**config.mk**
```make
export PLATFORM = asap7
export DESIGN_NAME = mem_stage
export DESIGN_NICKNAME = d
export VERILOG_FILES = /design/src/rtl/mem_stage.sv
export SDC_FILE = /design/constraint.sdc
export NUM_CORES = 1
export LEC_CHECK = 0
export ABC_AREA = 1
export ABC_CLOCK_PERIOD_IN_PS = 370
export BUFFER_PORTS_ARGS = -buffer_cell BUFx2_ASAP7_75t_R
export CORE_MARGIN = 1
export CORE_UTILIZATION = 35
export CORNER = TC
export DETAILED_ROUTE_END_ITERATION = 10
export PLACE_DENSITY = 0.59
export SLEW_MARGIN = 20
export SYNTH_ARGS = -nofsm -noshare
export SYNTH_HDL_FRONTEND = slang
export SYNTH_SLANG_ARGS = --single-unit
```
**constraint.sdc**
```tcl
# times in ps, capacitances in fF
create_clock -name clk -period 370 [get_ports clk]
set_clock_uncertainty 20 [all_clocks]
set_input_delay 55.5 -clock clk [delete_from_list [all_inputs] [get_ports clk]]
set_output_delay 55.5 -clock clk [all_outputs]
set_load 5 [all_outputs]
```
**src/rtl/mem_stage.sv**
```systemverilog
// Pipeline MEM stage: issues one registered data-memory request per instruction,
// stalls until the response, then parks in HOLD until the pipeline advances.
module mem_stage (
    input  logic        clk,
    input  logic        rst,
    input  logic        valid_in,
    input  logic        mem_read_in,
    input  logic        mem_write_in,
    input  logic [2:0]  funct3_in,
    input  logic [31:0] addr_in,
    input  logic [31:0] store_data_in,
    input  logic        advance,
    output logic        dmem_read,
    output logic        dmem_write,
    output logic [31:0] dmem_address,
    output logic [31:0] dmem_wdata,
    output logic [3:0]  dmem_mbe,
    input  logic [31:0] dmem_rdata,
    input  logic        dmem_resp,
    output logic        mem_stall,
    output logic [31:0] load_data,
    output logic        misaligned
);

    typedef enum logic [1:0] {
        ST_IDLE = 2'd0,
        ST_WAIT = 2'd1,
        ST_HOLD = 2'd2
    } state_t;

    state_t      r_state;
    logic        r_dmem_read;
    logic        r_dmem_write;
    logic [31:0] r_dmem_address;
    logic [31:0] r_dmem_wdata;
    logic [3:0]  r_dmem_mbe;
    logic [31:0] r_load_data;
    logic [2:0]  r_funct3;
    logic [1:0]  r_off;

    logic        w_access;
    logic        w_is_store;
    logic        w_legal;
    logic        w_half;
    logic        w_word;
    logic        w_misaligned;
    logic        w_op_ok;
    logic [1:0]  w_off;
    logic [3:0]  w_mbe;
    logic [31:0] w_wdata;
    logic [31:0] w_lshift;
    logic [31:0] w_load_ext;

    // A simultaneous read+write is treated as a store.
    assign w_access   = valid_in & (mem_read_in | mem_write_in);
    assign w_is_store = mem_write_in;
    assign w_off      = addr_in[1:0];

    always_comb begin
        w_legal = 1'b0;
        if (w_is_store) begin
            w_legal = (funct3_in == 3'b000) || (funct3_in == 3'b001) || (funct3_in == 3'b010);
        end else begin
            case (funct3_in)
                3'b000, 3'b001, 3'b010, 3'b100, 3'b101: w_legal = 1'b1;
                default:                                w_legal = 1'b0;
            endcase
        end
    end

    assign w_half       = (funct3_in == 3'b001) || ((funct3_in == 3'b101) && !w_is_store);
    assign w_word       = (funct3_in == 3'b010);
    assign w_misaligned = w_access & ((w_half & addr_in[0]) | (w_word & (addr_in[1:0] != 2'b00)));
    assign w_op_ok      = w_access & w_legal & ~w_misaligned;

    always_comb begin
        w_mbe = 4'b1111;
        if (w_is_store) begin
            case (funct3_in[1:0])
                2'b00:   w_mbe = 4'b0001 << w_off;
                2'b01:   w_mbe = 4'b0011 << w_off;
                default: w_mbe = 4'b1111;
            endcase
        end
    end

    assign w_wdata  = store_data_in << {w_off, 3'b000};
    assign w_lshift = dmem_rdata >> {r_off, 3'b000};

    always_comb begin
        w_load_ext = w_lshift;
        case (r_funct3)
            3'b000:  w_load_ext = {{24{w_lshift[7]}}, w_lshift[7:0]};
            3'b100:  w_load_ext = {24'd0, w_lshift[7:0]};
            3'b001:  w_load_ext = {{16{w_lshift[15]}}, w_lshift[15:0]};
            3'b101:  w_load_ext = {16'd0, w_lshift[15:0]};
            default: w_load_ext = w_lshift;
        endcase
    end

    always_ff @(posedge clk) begin
        if (rst) begin
            r_state        <= ST_IDLE;
            r_dmem_read    <= 1'b0;
            r_dmem_write   <= 1'b0;
            r_dmem_address <= '0;
            r_dmem_wdata   <= '0;
            r_dmem_mbe     <= '0;
            r_load_data    <= '0;
            r_funct3       <= '0;
            r_off          <= '0;
        end else begin
            case (r_state)
                ST_IDLE: begin
                    if (w_op_ok) begin
                        r_state        <= ST_WAIT;
                        r_dmem_read    <= ~w_is_store;
                        r_dmem_write   <= w_is_store;
                        r_dmem_address <= {addr_in[31:2], 2'b00};
                        r_dmem_wdata   <= w_wdata;
                        r_dmem_mbe     <= w_mbe;
                        r_funct3       <= funct3_in;
                        r_off          <= w_off;
                    end
                end
                ST_WAIT: begin
                    if (dmem_resp) begin
                        r_state      <= ST_HOLD;
                        r_dmem_read  <= 1'b0;
                        r_dmem_write <= 1'b0;
                        if (r_dmem_read) begin
                            r_load_data <= w_load_ext;
                        end
                    end
                end
                ST_HOLD: begin
                    // Inputs still carry the completed instruction here; never reissue it.
                    if (advance) begin
                        r_state <= ST_IDLE;
                    end
                end
                default: r_state <= ST_IDLE;
            endcase
        end
    end

    assign dmem_read    = r_dmem_read;
    assign dmem_write   = r_dmem_write;
    assign dmem_address = r_dmem_address;
    assign dmem_wdata   = r_dmem_wdata;
    assign dmem_mbe     = r_dmem_mbe;
    assign load_data    = r_load_data;
    assign misaligned   = w_misaligned;
    assign mem_stall    = ((r_state == ST_IDLE) & w_op_ok) | (r_state == ST_WAIT);

endmodule

```
# After elaboration in Yosys (flattened, before gate mapping)
# Cells that the tools add are included.
[word_totals]
reg_bits = 107
input_bits = 106
out_inout_bits = 104
wordCells = 68
[op_classes]
eq_ne = 13
n_shift = 4
n_mux = 14
bitwise_logic = 12
n_reduce_logical = 16
[ops]
columns = ["operator", "count"]
rows = [
  ["$pmux W32 S4", 1],
  ["$shl A32 B5 Y32", 1],
  ["$shr A32 B5 Y32", 1],
  ["$eq A3 B3 Y1 const B", 4],
  ["$reduce_and A3 Y1", 3],
  ["$pmux W4 S2", 1],
  ["$and A1 B1 Y1", 7],
  ["$eq A3 B1 Y1 const B", 2],
  ["$logic_not A3 Y1", 2],
  ["$mux W2", 3],
  ["$ne A2 B2 Y1 const B", 3],
  ["$pmux W2 S3", 1],
  ["$mux W1", 5],
  ["$reduce_or A5 Y1", 1],
  ["$eq A2 B1 Y1 const B", 2],
  ["$logic_not A2 Y1", 2],
  ["$mux W4", 1],
  ["$pmux W1 S2", 2],
  ["$reduce_bool A2 Y1", 2],
  ["$shl A1 B2 Y4 const A", 1],
  ["$shl A2 B2 Y4 const A", 1],
  ["$eq A3 B2 Y1 const B", 1],
  ["$logic_or A1 B1 Y1", 3],
  ["$or A1 B1 Y1", 3],
  ["other kinds (5)", 6],
]

# Longest topological paths before layout
# Gate-level depths: netlist of run 1.
[logic_depth]
ltp_word = 10
ltp_mapped = 9
mapped_depth_nobuf = 8

# Worst setup path after synthesis of run 1
# OpenSTA, ideal clock, no wires.
[synth_timing]
path_type = "input port to output port"
startpoint = "input addr_in[1]"
endpoint = "output mem_stall"
arrival_ps = 228.8
required_ps = 294.5
path_slack_ps = 65.7
stages = 6
n_path_buf = 2
path_cell_list = "BUFx3 OAI21x1 NOR2x1 NOR3x1 BUFx2 OA21x2"
[synth_via]
elab_chain_len = 8
[synth_rtl]
columns = ["element", "line", "source"]
rows = [
  ["start, declared", "10", "input logic [31:0] addr_in,"],
  ["$reduce_bool A2 Y1", "73", "assign w_misaligned = w_access & ((w_half & addr_in[0]) | (w_word & (addr_in[1:0] != 2'b00)));"],
  ["$and A1 B1 Y1", "73", ""],
  ["$or A1 B1 Y1", "73", ""],
  ["$and A1 B1 Y1", "73", ""],
  ["$not A1 Y1", "74", "assign w_op_ok = w_access & w_legal & ~w_misaligned;"],
  ["$and A1 B1 Y1", "74", ""],
  ["$and A1 B1 Y1", "154", "assign mem_stall = ((r_state == ST_IDLE) & w_op_ok) | (r_state == ST_WAIT);"],
  ["$or A1 B1 Y1", "154", ""],
  ["end, declared", "20", "output logic mem_stall,"],
]
# Every way passes these cells.

# Worst setup path in the final report of run 1
[layout_timing]
startpoint = "register r_off[0]"
endpoint = "register r_load_data[31], in the netlist load_data[31]"
[layout_via]
elab_chain_len = 2
[layout_rtl]
columns = ["element", "line", "source"]
rows = [
  ["start, declared", "39", "logic [1:0] r_off;"],
  ["start signal, assigned", "123", "r_off <= w_off;"],
  ["$shr A32 B5 Y32", "88", "assign w_lshift = dmem_rdata >> {r_off, 3'b000};"],
  ["$pmux W32 S4", "92", "case (r_funct3)"],
  ["end signal, assigned", "132", "r_load_data <= w_load_ext;"],
  ["end, declared", "37", "logic [31:0] r_load_data;"],
]
# Every way passes these cells.
# A chain may end at the register's enable or synchronous reset.

==> flow_summary.toml, run 1 <==
[sta]
hold_viol = 0
drv_slew = 0
slew_headroom_pct = 54.4
fin_crit_ps = 327
post-route-period-util_pct = 88.4
max_freq_mhz = 3060
grt_setup_unrepaired = "false"
max_slew.worst_pin.slew_ps = 146
setup_viol_count_final = 0
timing.setup.tns_ps = 0

[worst_hold_path]
holdPathEnd = "load_data[29]"
hp-class = "primary input to register"
hold_depth = 4
hp-start = "dmem_rdata[29]"

[floorplanning]
dieArea_um2 = 344
pin_count = 210
dieHeight_um = 18.6
die_w_um = 18.6
fp-row-count = 61
fp.coreArea_um2 = 272
start_util_pct = 35.2

[clock_network]
cts_tree = "done"
cts_num_sinks = 107
path_clk_slew_ps = 36
cts_max_level = 3
postCtsSetupBuffers = 0
cts-root-buf = "BUFx4"
clock_latency_ps = 68
cts-hold-fix-buffers = 60
post_cts_resized = 0
cts_inserted_buffers = 9
cts_buffer_depth = 2

[yosys]
yosysTopAreaCell = "DFFHQNx1"
synth_top_area_share_pct = 32.5
ys_seq_area_share_pct = 32.5
synth_cells = 814
ys_ff_latch = 107
ys.flop_type = "DFFHQNx1"
async_reset_ff_share_pct = 0
postSynthAreaPerCell_um2 = 0.118
synth.cell_area_um2 = 95.9
synth_common_cells = "INVx1, NOR2x1, DFFHQNx1"
synth_warnings = 1
yosysMostFrequentCell = "INVx1"
synth_area_leaders = "DFFHQNx1, NOR2x1, OAI21x1"
yosysUniqueCellTypes = 29

[routing]
vias = 7464
drcViolationCount = 0
drt_first_pass_iters = 4
via_per_inst = 6.30
drt-wirelength-per-cell_um = 1.93
route.m3.wl_um = 1070
drt-m2-wl_um = 910
drt-initial-drc-count = 111
wl_m4_um = 208
wl_um = 2290
antenna_left = 0

[final_layout]
nets = 1163
insertedDiodeCount = 0
drive_gt1_share_pct = 38.4
fin_area_um2 = 118
fillers = 1515
areaGrowthSynthToFinish_pct = 23.2
fin_util_pct = 43.4

[setup_path]
r2r_cells = 5
crit_required_ps = 403
path_class = "register to register"
cp.arrival_ps = 360
path_max_fanout = 16
worst_setup_path_end_kind = "register"
startpoint_type = "register"
worst-r2r-setup-slack_ps = 43
reg2reg_to = "load_data[31]"
reg2reg_from = "r_off[0]"

[grt]
grt_pass1_vias = 7158
gr-usage-all-layers_pct = 8.04
grt_pass1_wl_um = 3530
gr-total-overflow = 0
grt_max_degree = 54

[flow_run]
maxCapViolations = 0

[power]
p_total_mw = 0.817
p_leak_nw = 103
power_density_nw_per_um2 = 6910
ir_drop_mv = 2.40

[status]
status = "completed"

[placement]
placed_area_um2 = 112
dpl.hpwl_um = 1750
gp_congestion = 0.545
port_buffers = 207
where the power goes:
group	switching, mW	internal, mW
Clock	0.123	0.0737
Sequential	0.00522	0.364
Combinational	0.157	0.0936
state kept, by name, indices dropped and copies added, names as in the netlist:
signal,flops
r_state,2
dmem_mbe,4
r_off,2
dmem_write,1
dmem_address,30
dmem_read,1
load_data,32
r_funct3,3
dmem_wdata,32
per-layer routing:
layer	vias to the layer above	part of all wire [%]	GRT usage, %
M1	3061	-	-
M2	3919	40	18.3
M3	362	47	15.6
M4	122	9.1	2.97
M5	0	4.6	2.60
M6	0	0	0
M7	-	0	0
area by class of cell:
cell class | instances | area, µm² | area share, %
well taps | 122 | 3.56 | 3.01
tie cells | 2 | 0.0875 | 0.0741
inverters | 136 | 6.04 | 5.11
flip-flops and latches | 107 | 31.2 | 26.4
repair buffers | 289 | 21.8 | 18.4
multi-input cells | 512 | 53.5 | 45.3
clock inverters | 3 | 0.539 | 0.457
clock buffers | 13 | 1.43 | 1.21
critical path: stages, from the launching register on:
cell	delay, ps
DFFHQNx1	77
INVx3	35
AOI211x1	32
AOI211x1	57
NOR2x2	64
AOI21x1	24
kinds of logic after synthesis:
| logic type | count (synthesis) | synth area share, % |
|---|---|---|
| AOI/OAI and AO/OA | 270 | 31.3 |
| other | 1 | 0.0456 |
| DFF | 107 | 32.5 |
| and+or+nand+nor | 242 | 24.5 |
| buffers and inverters | 194 | 11.6 |
per-stage QoR:
step | hold slack, ps | instances | setup slack (ps)
6_report | 3.45 | 1184 | 42.9
5_1_grt | 1.20 | 1184 | 31.8
4_1_cts | 0.359 | 1182 | 44.5
3_5_place_dp | 43.1 | 1106 | 48.0
3_3_place_gp | 43.0 | 1106 | 47.9
2_1_floorplan | 42.4 | 815 | 65.7
worst max path at each step:
stage                  endpoint  depth (start not counted)  slack, ps         start
2_1_floorplan         mem_stall                          6         66    addr_in[1]
4_1_cts           load_data[31]                          5         44      r_off[0]
6_report          load_data[31]                          5         43      r_off[0]
5_1_grt           load_data[18]                          5         32      r_off[0]
3_3_place_gp      load_data[31]                          5         48      r_off[0]
3_5_place_dp   dmem_address[30]                         10         48  funct3_in[2]
placed cells by master, fill, tap and decap left out:
cell type,instances
BUFx2,270
INVx1,132
NOR2x1,126
DFFHQNx1,107
OAI21x1,93
AOI21x1,63
AO21x1,51
AND2x2,44
OA21x2,43
NAND2x1,25
NAND3x1,22
OAI22x1,14
BUFx3,14
NOR2x2,10
BUFx4,9
OR3x1,7
AND3x1,6
BUFx6f,5
AOI211x1,3
INVx2,2
INVx3,2
TIELOx1,2
BUFx10,2
BUFx4f,2
NOR3x1,1
NAND2x2,1
AOI22x1,1
AO221x1,1
OA211x2,1
INVx6,1
CKINVDCx5p33,1
INVx5,1
Note: power is estimated with default switching activity, not from simulation.
==> inputs of run 2 (changes only) <==
--- a/config.mk
+++ b/config.mk
@@ -6,14 +6,16 @@
 export NUM_CORES = 1
 export LEC_CHECK = 0
 export ABC_AREA = 1
-export ABC_CLOCK_PERIOD_IN_PS = 370
+export ABC_CLOCK_PERIOD_IN_PS = 280
 export BUFFER_PORTS_ARGS = -buffer_cell BUFx2_ASAP7_75t_R
+export CAP_MARGIN = 20
 export CORE_MARGIN = 1
 export CORE_UTILIZATION = 35
 export CORNER = TC
 export DETAILED_ROUTE_END_ITERATION = 10
-export PLACE_DENSITY = 0.59
+export PLACE_DENSITY = 0.61
 export SLEW_MARGIN = 20
 export SYNTH_ARGS = -nofsm -noshare
 export SYNTH_HDL_FRONTEND = slang
 export SYNTH_SLANG_ARGS = --single-unit
+export TNS_END_PERCENT = 50
==> constraint.sdc (replaced) <==
# times in ps, capacitances in fF
create_clock -name clk -period 280 [get_ports clk]
set_clock_uncertainty 20 [all_clocks]
set_input_delay 42 -clock clk [delete_from_list [all_inputs] [get_ports clk]]
set_output_delay 42 -clock clk [all_outputs]
set_load 5 [all_outputs]
==> run 2 against run 1 <==
Cell count rose by 7.3%. Critical path type unchanged. Global-route usage is 0.23 points higher. Setup slack got worse by 36 ps. First-iteration DRC count rose by 28%. Critical endpoint is now load_data[24].
==> flow_summary.toml, run 2 (synthesis results as in run 1) <==
[floorplanning]
dieHeight_um = 18.6
die_w_um = 18.6
pin_count = 210
fp.coreArea_um2 = 272
start_util_pct = 35.2
dieArea_um2 = 344
fp-row-count = 61

[setup_path]
cp.arrival_ps = 309
crit_required_ps = 316
reg2reg_to = "load_data[24]"
path_class = "register to register"
reg2reg_from = "r_off[0]"
path_max_fanout = 16
worst_setup_path_end_kind = "register"
worst-r2r-setup-slack_ps = 7
startpoint_type = "register"
r2r_cells = 7

[final_layout]
areaGrowthSynthToFinish_pct = 31.5
final_cell_mix = "BUFx2, INVx1, NOR2x1"
nets = 1249
fin_util_pct = 46.3
fillers = 1460
drive_gt1_share_pct = 43.3
fin_area_um2 = 126
final_common_cell = "BUFx2"
insertedDiodeCount = 0

[routing]
antenna_left = 0
vias = 7876
route.m3.wl_um = 1100
via_per_inst = 6.20
drcViolationCount = 0
drt-initial-drc-count = 142
drt_first_pass_iters = 4
wl_um = 2370
wl_m4_um = 213
drt-m2-wl_um = 951
drt-wirelength-per-cell_um = 1.86

[sta]
fin_crit_ps = 273
setup_ws_ps = 7.33
drv_slew = 0
hold_viol = 0
setup_viol_count_final = 0
timing.setup.tns_ps = 0
max_freq_mhz = 3670
post-route-period-util_pct = 97.4
slew_headroom_pct = 67.9
max_slew.worst_pin.slew_ps = 103

[clock_network]
cts_buffer_depth = 2
path_clk_slew_ps = 35
cts_inserted_buffers = 9
cts-root-buf = "BUFx4"
cts_max_level = 3
cts_tree = "done"
cts_num_sinks = 107
clock_latency_ps = 68

[placement]
port_buffers = 207
placed_area_um2 = 115
gp_congestion = 0.555
dp_slack_ps = -3.47
dpl.hpwl_um = 1810

[grt]
gr-total-overflow = 0
grt_max_degree = 43
gr-usage-all-layers_pct = 8.28
grt_pass1_wl_um = 3680
grt_pass1_vias = 7584

[flow_run]
maxCapViolations = 0

[status]
status = "completed"

[worst_hold_path]
hp-class = "primary input to register"
hp-start = "dmem_rdata[15]"
holdPathEnd = "load_data[7]"
hold_depth = 4

[power]
power_density_nw_per_um2 = 9180
ir_drop_mv = 3.30
p_leak_nw = 115
p_total_mw = 1.16
-- run 2: cell types whose count changed in the layout (fill, tap and decap cells not counted), moves of 2 or more --
cell	before	now
BUFx2	270	322
BUFx3	14	32
BUFx6f	5	17
BUFx10	2	4
-- run 2: metal layers --
layer	GRT usage [%]	vias up	share of wire (%)
M7	0	-	0
M6	0	0	0
M5	2.47	0	4.3
M4	2.91	121	9.0
M3	16.2	406	46
M2	19.0	4116	40
M1	-	3233	-
-- run 2: worst max-delay path by stage --
stage / slack (ps) / endpoint / depth (start not counted) / startpoint
after floorplan: 2 / load_data[22] / 7 / r_off[0]
after global placement: -1 / dmem_address[9] / 10 / funct3_in[0]
after detailed placement: -3 / dmem_address[9] / 10 / funct3_in[0]
after CTS: 2 / load_data[24] / 6 / r_off[0]
after global routing: -0.5 / load_data[21] / 7 / r_off[0]
final: 7 / load_data[24] / 7 / r_off[0]
-- run 2: where the power goes --
part,switching [mW],internal [mW],total (mW)
combinational,0.216,0.148,0.365
sequential,0.00702,0.481,0.488
clock,0.167,0.139,0.305
total,0.390,0.768,1.16
-- run 2: final cells by class --
class                   instances  area, µm²  area share [%]
multi-input cells             512       53.6            42.5
clock buffers                  13       1.88            1.49
inverters                     136       6.05            4.80
well taps                     122       3.56            2.82
tie cells                       2     0.0875          0.0694
flip-flops and latches        107       31.2            24.8
repair buffers                375       29.4            23.3
clock inverters                 3      0.379           0.301
-- run 2: per-stage QoR --
| stage | std cells | hold WS (ps) |
|---|---|---|
| 5_1_grt | 1270 | 0.194 |
| 6_report | 1270 | 2.17 |
| 3_5_place_dp | 1135 | 43.4 |
| 4_1_cts | 1266 | 0.565 |
| 2_1_floorplan | 815 | 28.9 |
| 3_3_place_gp | 1135 | 43.2 |
-- run 2: critical path, cell delays in order, from the launching register on --
cell and delay (ps):
DFFHQNx2 82, INVx3 19, AOI211x1 27, AOI211x1 25, BUFx6f 24, NOR2x2 10, BUFx6f 26, AOI21x1 18
-- run 2: repair_timing --
action	in CTS	in global routing
hold buffers	115	0
setup buffers	0	3
setup endpoints to repair	5	24
pin swaps	0	4
gates resized for setup	1	4
endpoints found under the hold margin	75	0
gates cloned	0	1
==> inputs of run 3 (changes only) <==
--- a/config.mk
+++ b/config.mk
@@ -5,7 +5,6 @@
 export SDC_FILE = /design/constraint.sdc
 export NUM_CORES = 1
 export LEC_CHECK = 0
-export ABC_AREA = 1
 export ABC_CLOCK_PERIOD_IN_PS = 280
 export BUFFER_PORTS_ARGS = -buffer_cell BUFx2_ASAP7_75t_R
 export CAP_MARGIN = 20
@@ -13,7 +12,7 @@
 export CORE_UTILIZATION = 35
 export CORNER = TC
 export DETAILED_ROUTE_END_ITERATION = 10
-export PLACE_DENSITY = 0.61
+export PLACE_DENSITY = 0.62
 export SLEW_MARGIN = 20
 export SYNTH_ARGS = -nofsm -noshare
 export SYNTH_HDL_FRONTEND = slang
==> run 3 against run 2 <==
Clock-buffer cell count is 2 lower. Maximum frequency is 1.9% lower. Via count decreased by 4.2%. Synthesized cell count is 10% lower. Highest routed layer unchanged. Design area decreased by 12%. Global-route usage up 0.40 points. Cell count down 12%.
==> flow_summary.toml, run 3 <==
[routing]
drcViolationCount = 0
drt-initial-drc-count = 210
antenna_left = 0
drt-wirelength-per-cell_um = 2.08
drt_first_pass_iters = 4
vias = 7542
via_per_inst = 6.78
wl_um = 2310

[clock_network]
cts_inserted_buffers = 9
path_clk_slew_ps = 33
cts-root-buf = "BUFx4"
cts_tree = "done"
cts_buffer_depth = 2
cts_max_level = 3
clock_latency_ps = 69
cts_num_sinks = 107

[final_layout]
fin_util_pct = 46.2
insertedDiodeCount = 0
final_cell_mix = "BUFx2, INVx1, DFFHQNx1"
final_common_cell = "BUFx2"
fillers = 1286
drive_gt1_share_pct = 48.9
final_cells = 1113
nets = 1100
fin_area_um2 = 111
seqCellArea_um2 = 31.2
multi_input_area_um2 = 44.2
areaGrowthSynthToFinish_pct = 29.1

[yosys]
synth-xor-area-share_pct = 0.203
ys_ff_latch = 107
synth.cell_area_um2 = 86.3
ys_seq_area_share_pct = 36.2
synth_cells = 731
synth_comb_area_leader = "compound AO/OA/AOI/OAI gates"
synth_warnings = 1
synth_compound_area_share_pct = 32.2
async_reset_ff_share_pct = 0
yosysMostFrequentCell = "INVx1"
yosysUniqueCellTypes = 27
postSynthAreaPerCell_um2 = 0.118
yosys.area_share.simple_pct = 18.5
synth_top_area_share_pct = 36.2
synth_area_leaders = "DFFHQNx1, OA211x2, AO21x1"
synth_common_cells = "INVx1, DFFHQNx1, AO21x1"
ys.flop_type = "DFFHQNx1"
synthAdderAreaFrac_pct = 0
yosysTopAreaCell = "DFFHQNx1"

[placement]
port_buffers = 207
placed_area_um2 = 104
dp_cells = 1032
gp_congestion = 0.535
dp_slack_ps = -31.8
dpl.hpwl_um = 1700

[floorplanning]
pin_count = 210
fp-row-count = 57
start_util_pct = 35.8
dieHeight_um = 17.7
dieArea_um2 = 313
fp.coreArea_um2 = 241
die_w_um = 17.7

[setup_path]
cp_common_cell = "BUFx6f"
cp.arrival_ps = 216
startpoint_type = "primary input"
critPathSlowestCell = "AND4x2"
path_class = "primary input to primary output"
crit_required_ps = 218
cp_slowest_stage_delay_ps = 41
path_max_fanout = 6
worst_setup_path_end_kind = "primary output"
cp_num_buf_inv = 3
reg2reg_from = "r_off[0]"
critPathLaunch = "funct3_in[1]"
critical_path.top_delay_family = "simple AND/OR/NAND/NOR gates"
path_cells = "BUFx3, XNOR2x1, OR3x1, AND4x2, BUFx6f, OA21x2, BUFx6f"

[grt]
grt_pass1_wl_um = 3550
gr-usage-all-layers_pct = 8.68
gr-total-overflow = 0
grt_max_degree = 39
grt_pass1_vias = 6953

[sta]
post-route-period-util_pct = 99.3
drv_slew = 0
slew_headroom_pct = 48.2
max_slew.worst_pin.slew_ps = 166
setup_viol_count_final = 0
max_freq_mhz = 3600
hold_viol = 0
fin_crit_ps = 278
grt_setup_unrepaired = "true"
setup_ws_ps = 1.93

[power]
p_leak_nw = 106
power_density_nw_per_um2 = 9410
p_total_mw = 1.05
ir_drop_mv = 2.44

[flow_run]
maxCapViolations = 0

[worst_hold_path]
hp-class = "primary input to register"
hp-start = "store_data_in[0]"

[status]
status = "completed"
-- run 3: cell count changes in the layout (fill, tap and decap cells not counted), sizes merged, moves of 37 or more --
cell,before,now
NOR2,136,3
OR3,7,48
AO21,51,97
AOI21,63,26
BUF,388,328
OAI21,93,2
OA211,1,83
-- run 3: power by group --
part,internal [mW],switching [mW]
Sequential,0.479,0.00834
Combinational,0.139,0.158
Clock,0.0997,0.164
Total,0.717,0.330
-- run 3: timing repair --
item / 4_1_cts / 5_1_grt
pin swaps: 3 / 7
hold buffers: 49 / 8
gates resized for setup: 11 / 5
setup buffers: 3 / 2
endpoints found under the hold margin: 46 / 8
endpoints found under the setup margin: 2 / 25
cloned: 1 / 2
-- run 3: cell type report --
| class | instances | area share [%] |
|---|---|---|
| Inverter | 130 | 5.13 |
| Sequential cell | 107 | 28.0 |
| Timing Repair Buffer | 317 | 22.3 |
| Tap cell | 114 | 2.99 |
| Clock inverter | 5 | 0.642 |
| Clock buffer | 11 | 1.19 |
| Tie cell | 2 | 0.0786 |
| Multi-Input combinational cell | 427 | 39.7 |
-- run 3: worst register-to-register path: stages, from the launching register on --
cell and delay, ps:
DFFHQNx1 65, BUFx6f 26, BUFx3 31, AND2x2 30, AO21x1 27, OR2x2 26
OA21x2 17, OA211x2 31
-- run 3: metal layers --
| layer | wire (µm) | track usage (%) |
|---|---|---|
| M2 | 931 | 20.7 |
| M3 | 1040 | 15.8 |
| M4 | 221 | 2.97 |
| M5 | 117 | 3.22 |
| M6 | 0 | 0 |
| M7 | 0 | 0 |
-- run 3: worst paths after layout --
kind	end	slack, ps	depth (start not counted)
max	mem_stall	2	7
min	dmem_wdata[0]	2	5
max reg2reg	load_data[6]	3	7
min reg2reg	dmem_wdata[26]	38	1
-- run 3: per-stage QoR --
| stage | setup TNS, ps | hold WS, ps |
|---|---|---|
| after floorplan | -458 | 34.2 |
| after global placement | -1855 | 38.8 |
| after detailed placement | -1931 | 38.1 |
| after CTS | -0.0626 | 0.113 |
| after global routing | -7.21 | 0.186 |
| final | 0 | 1.82 |
-- run 3: cell families after synthesis --
group           count (synthesis)
compound gates                251
xor+xnor                        1
buf+inv                       197
flops                         107
other cells                     1
simple gates                  174
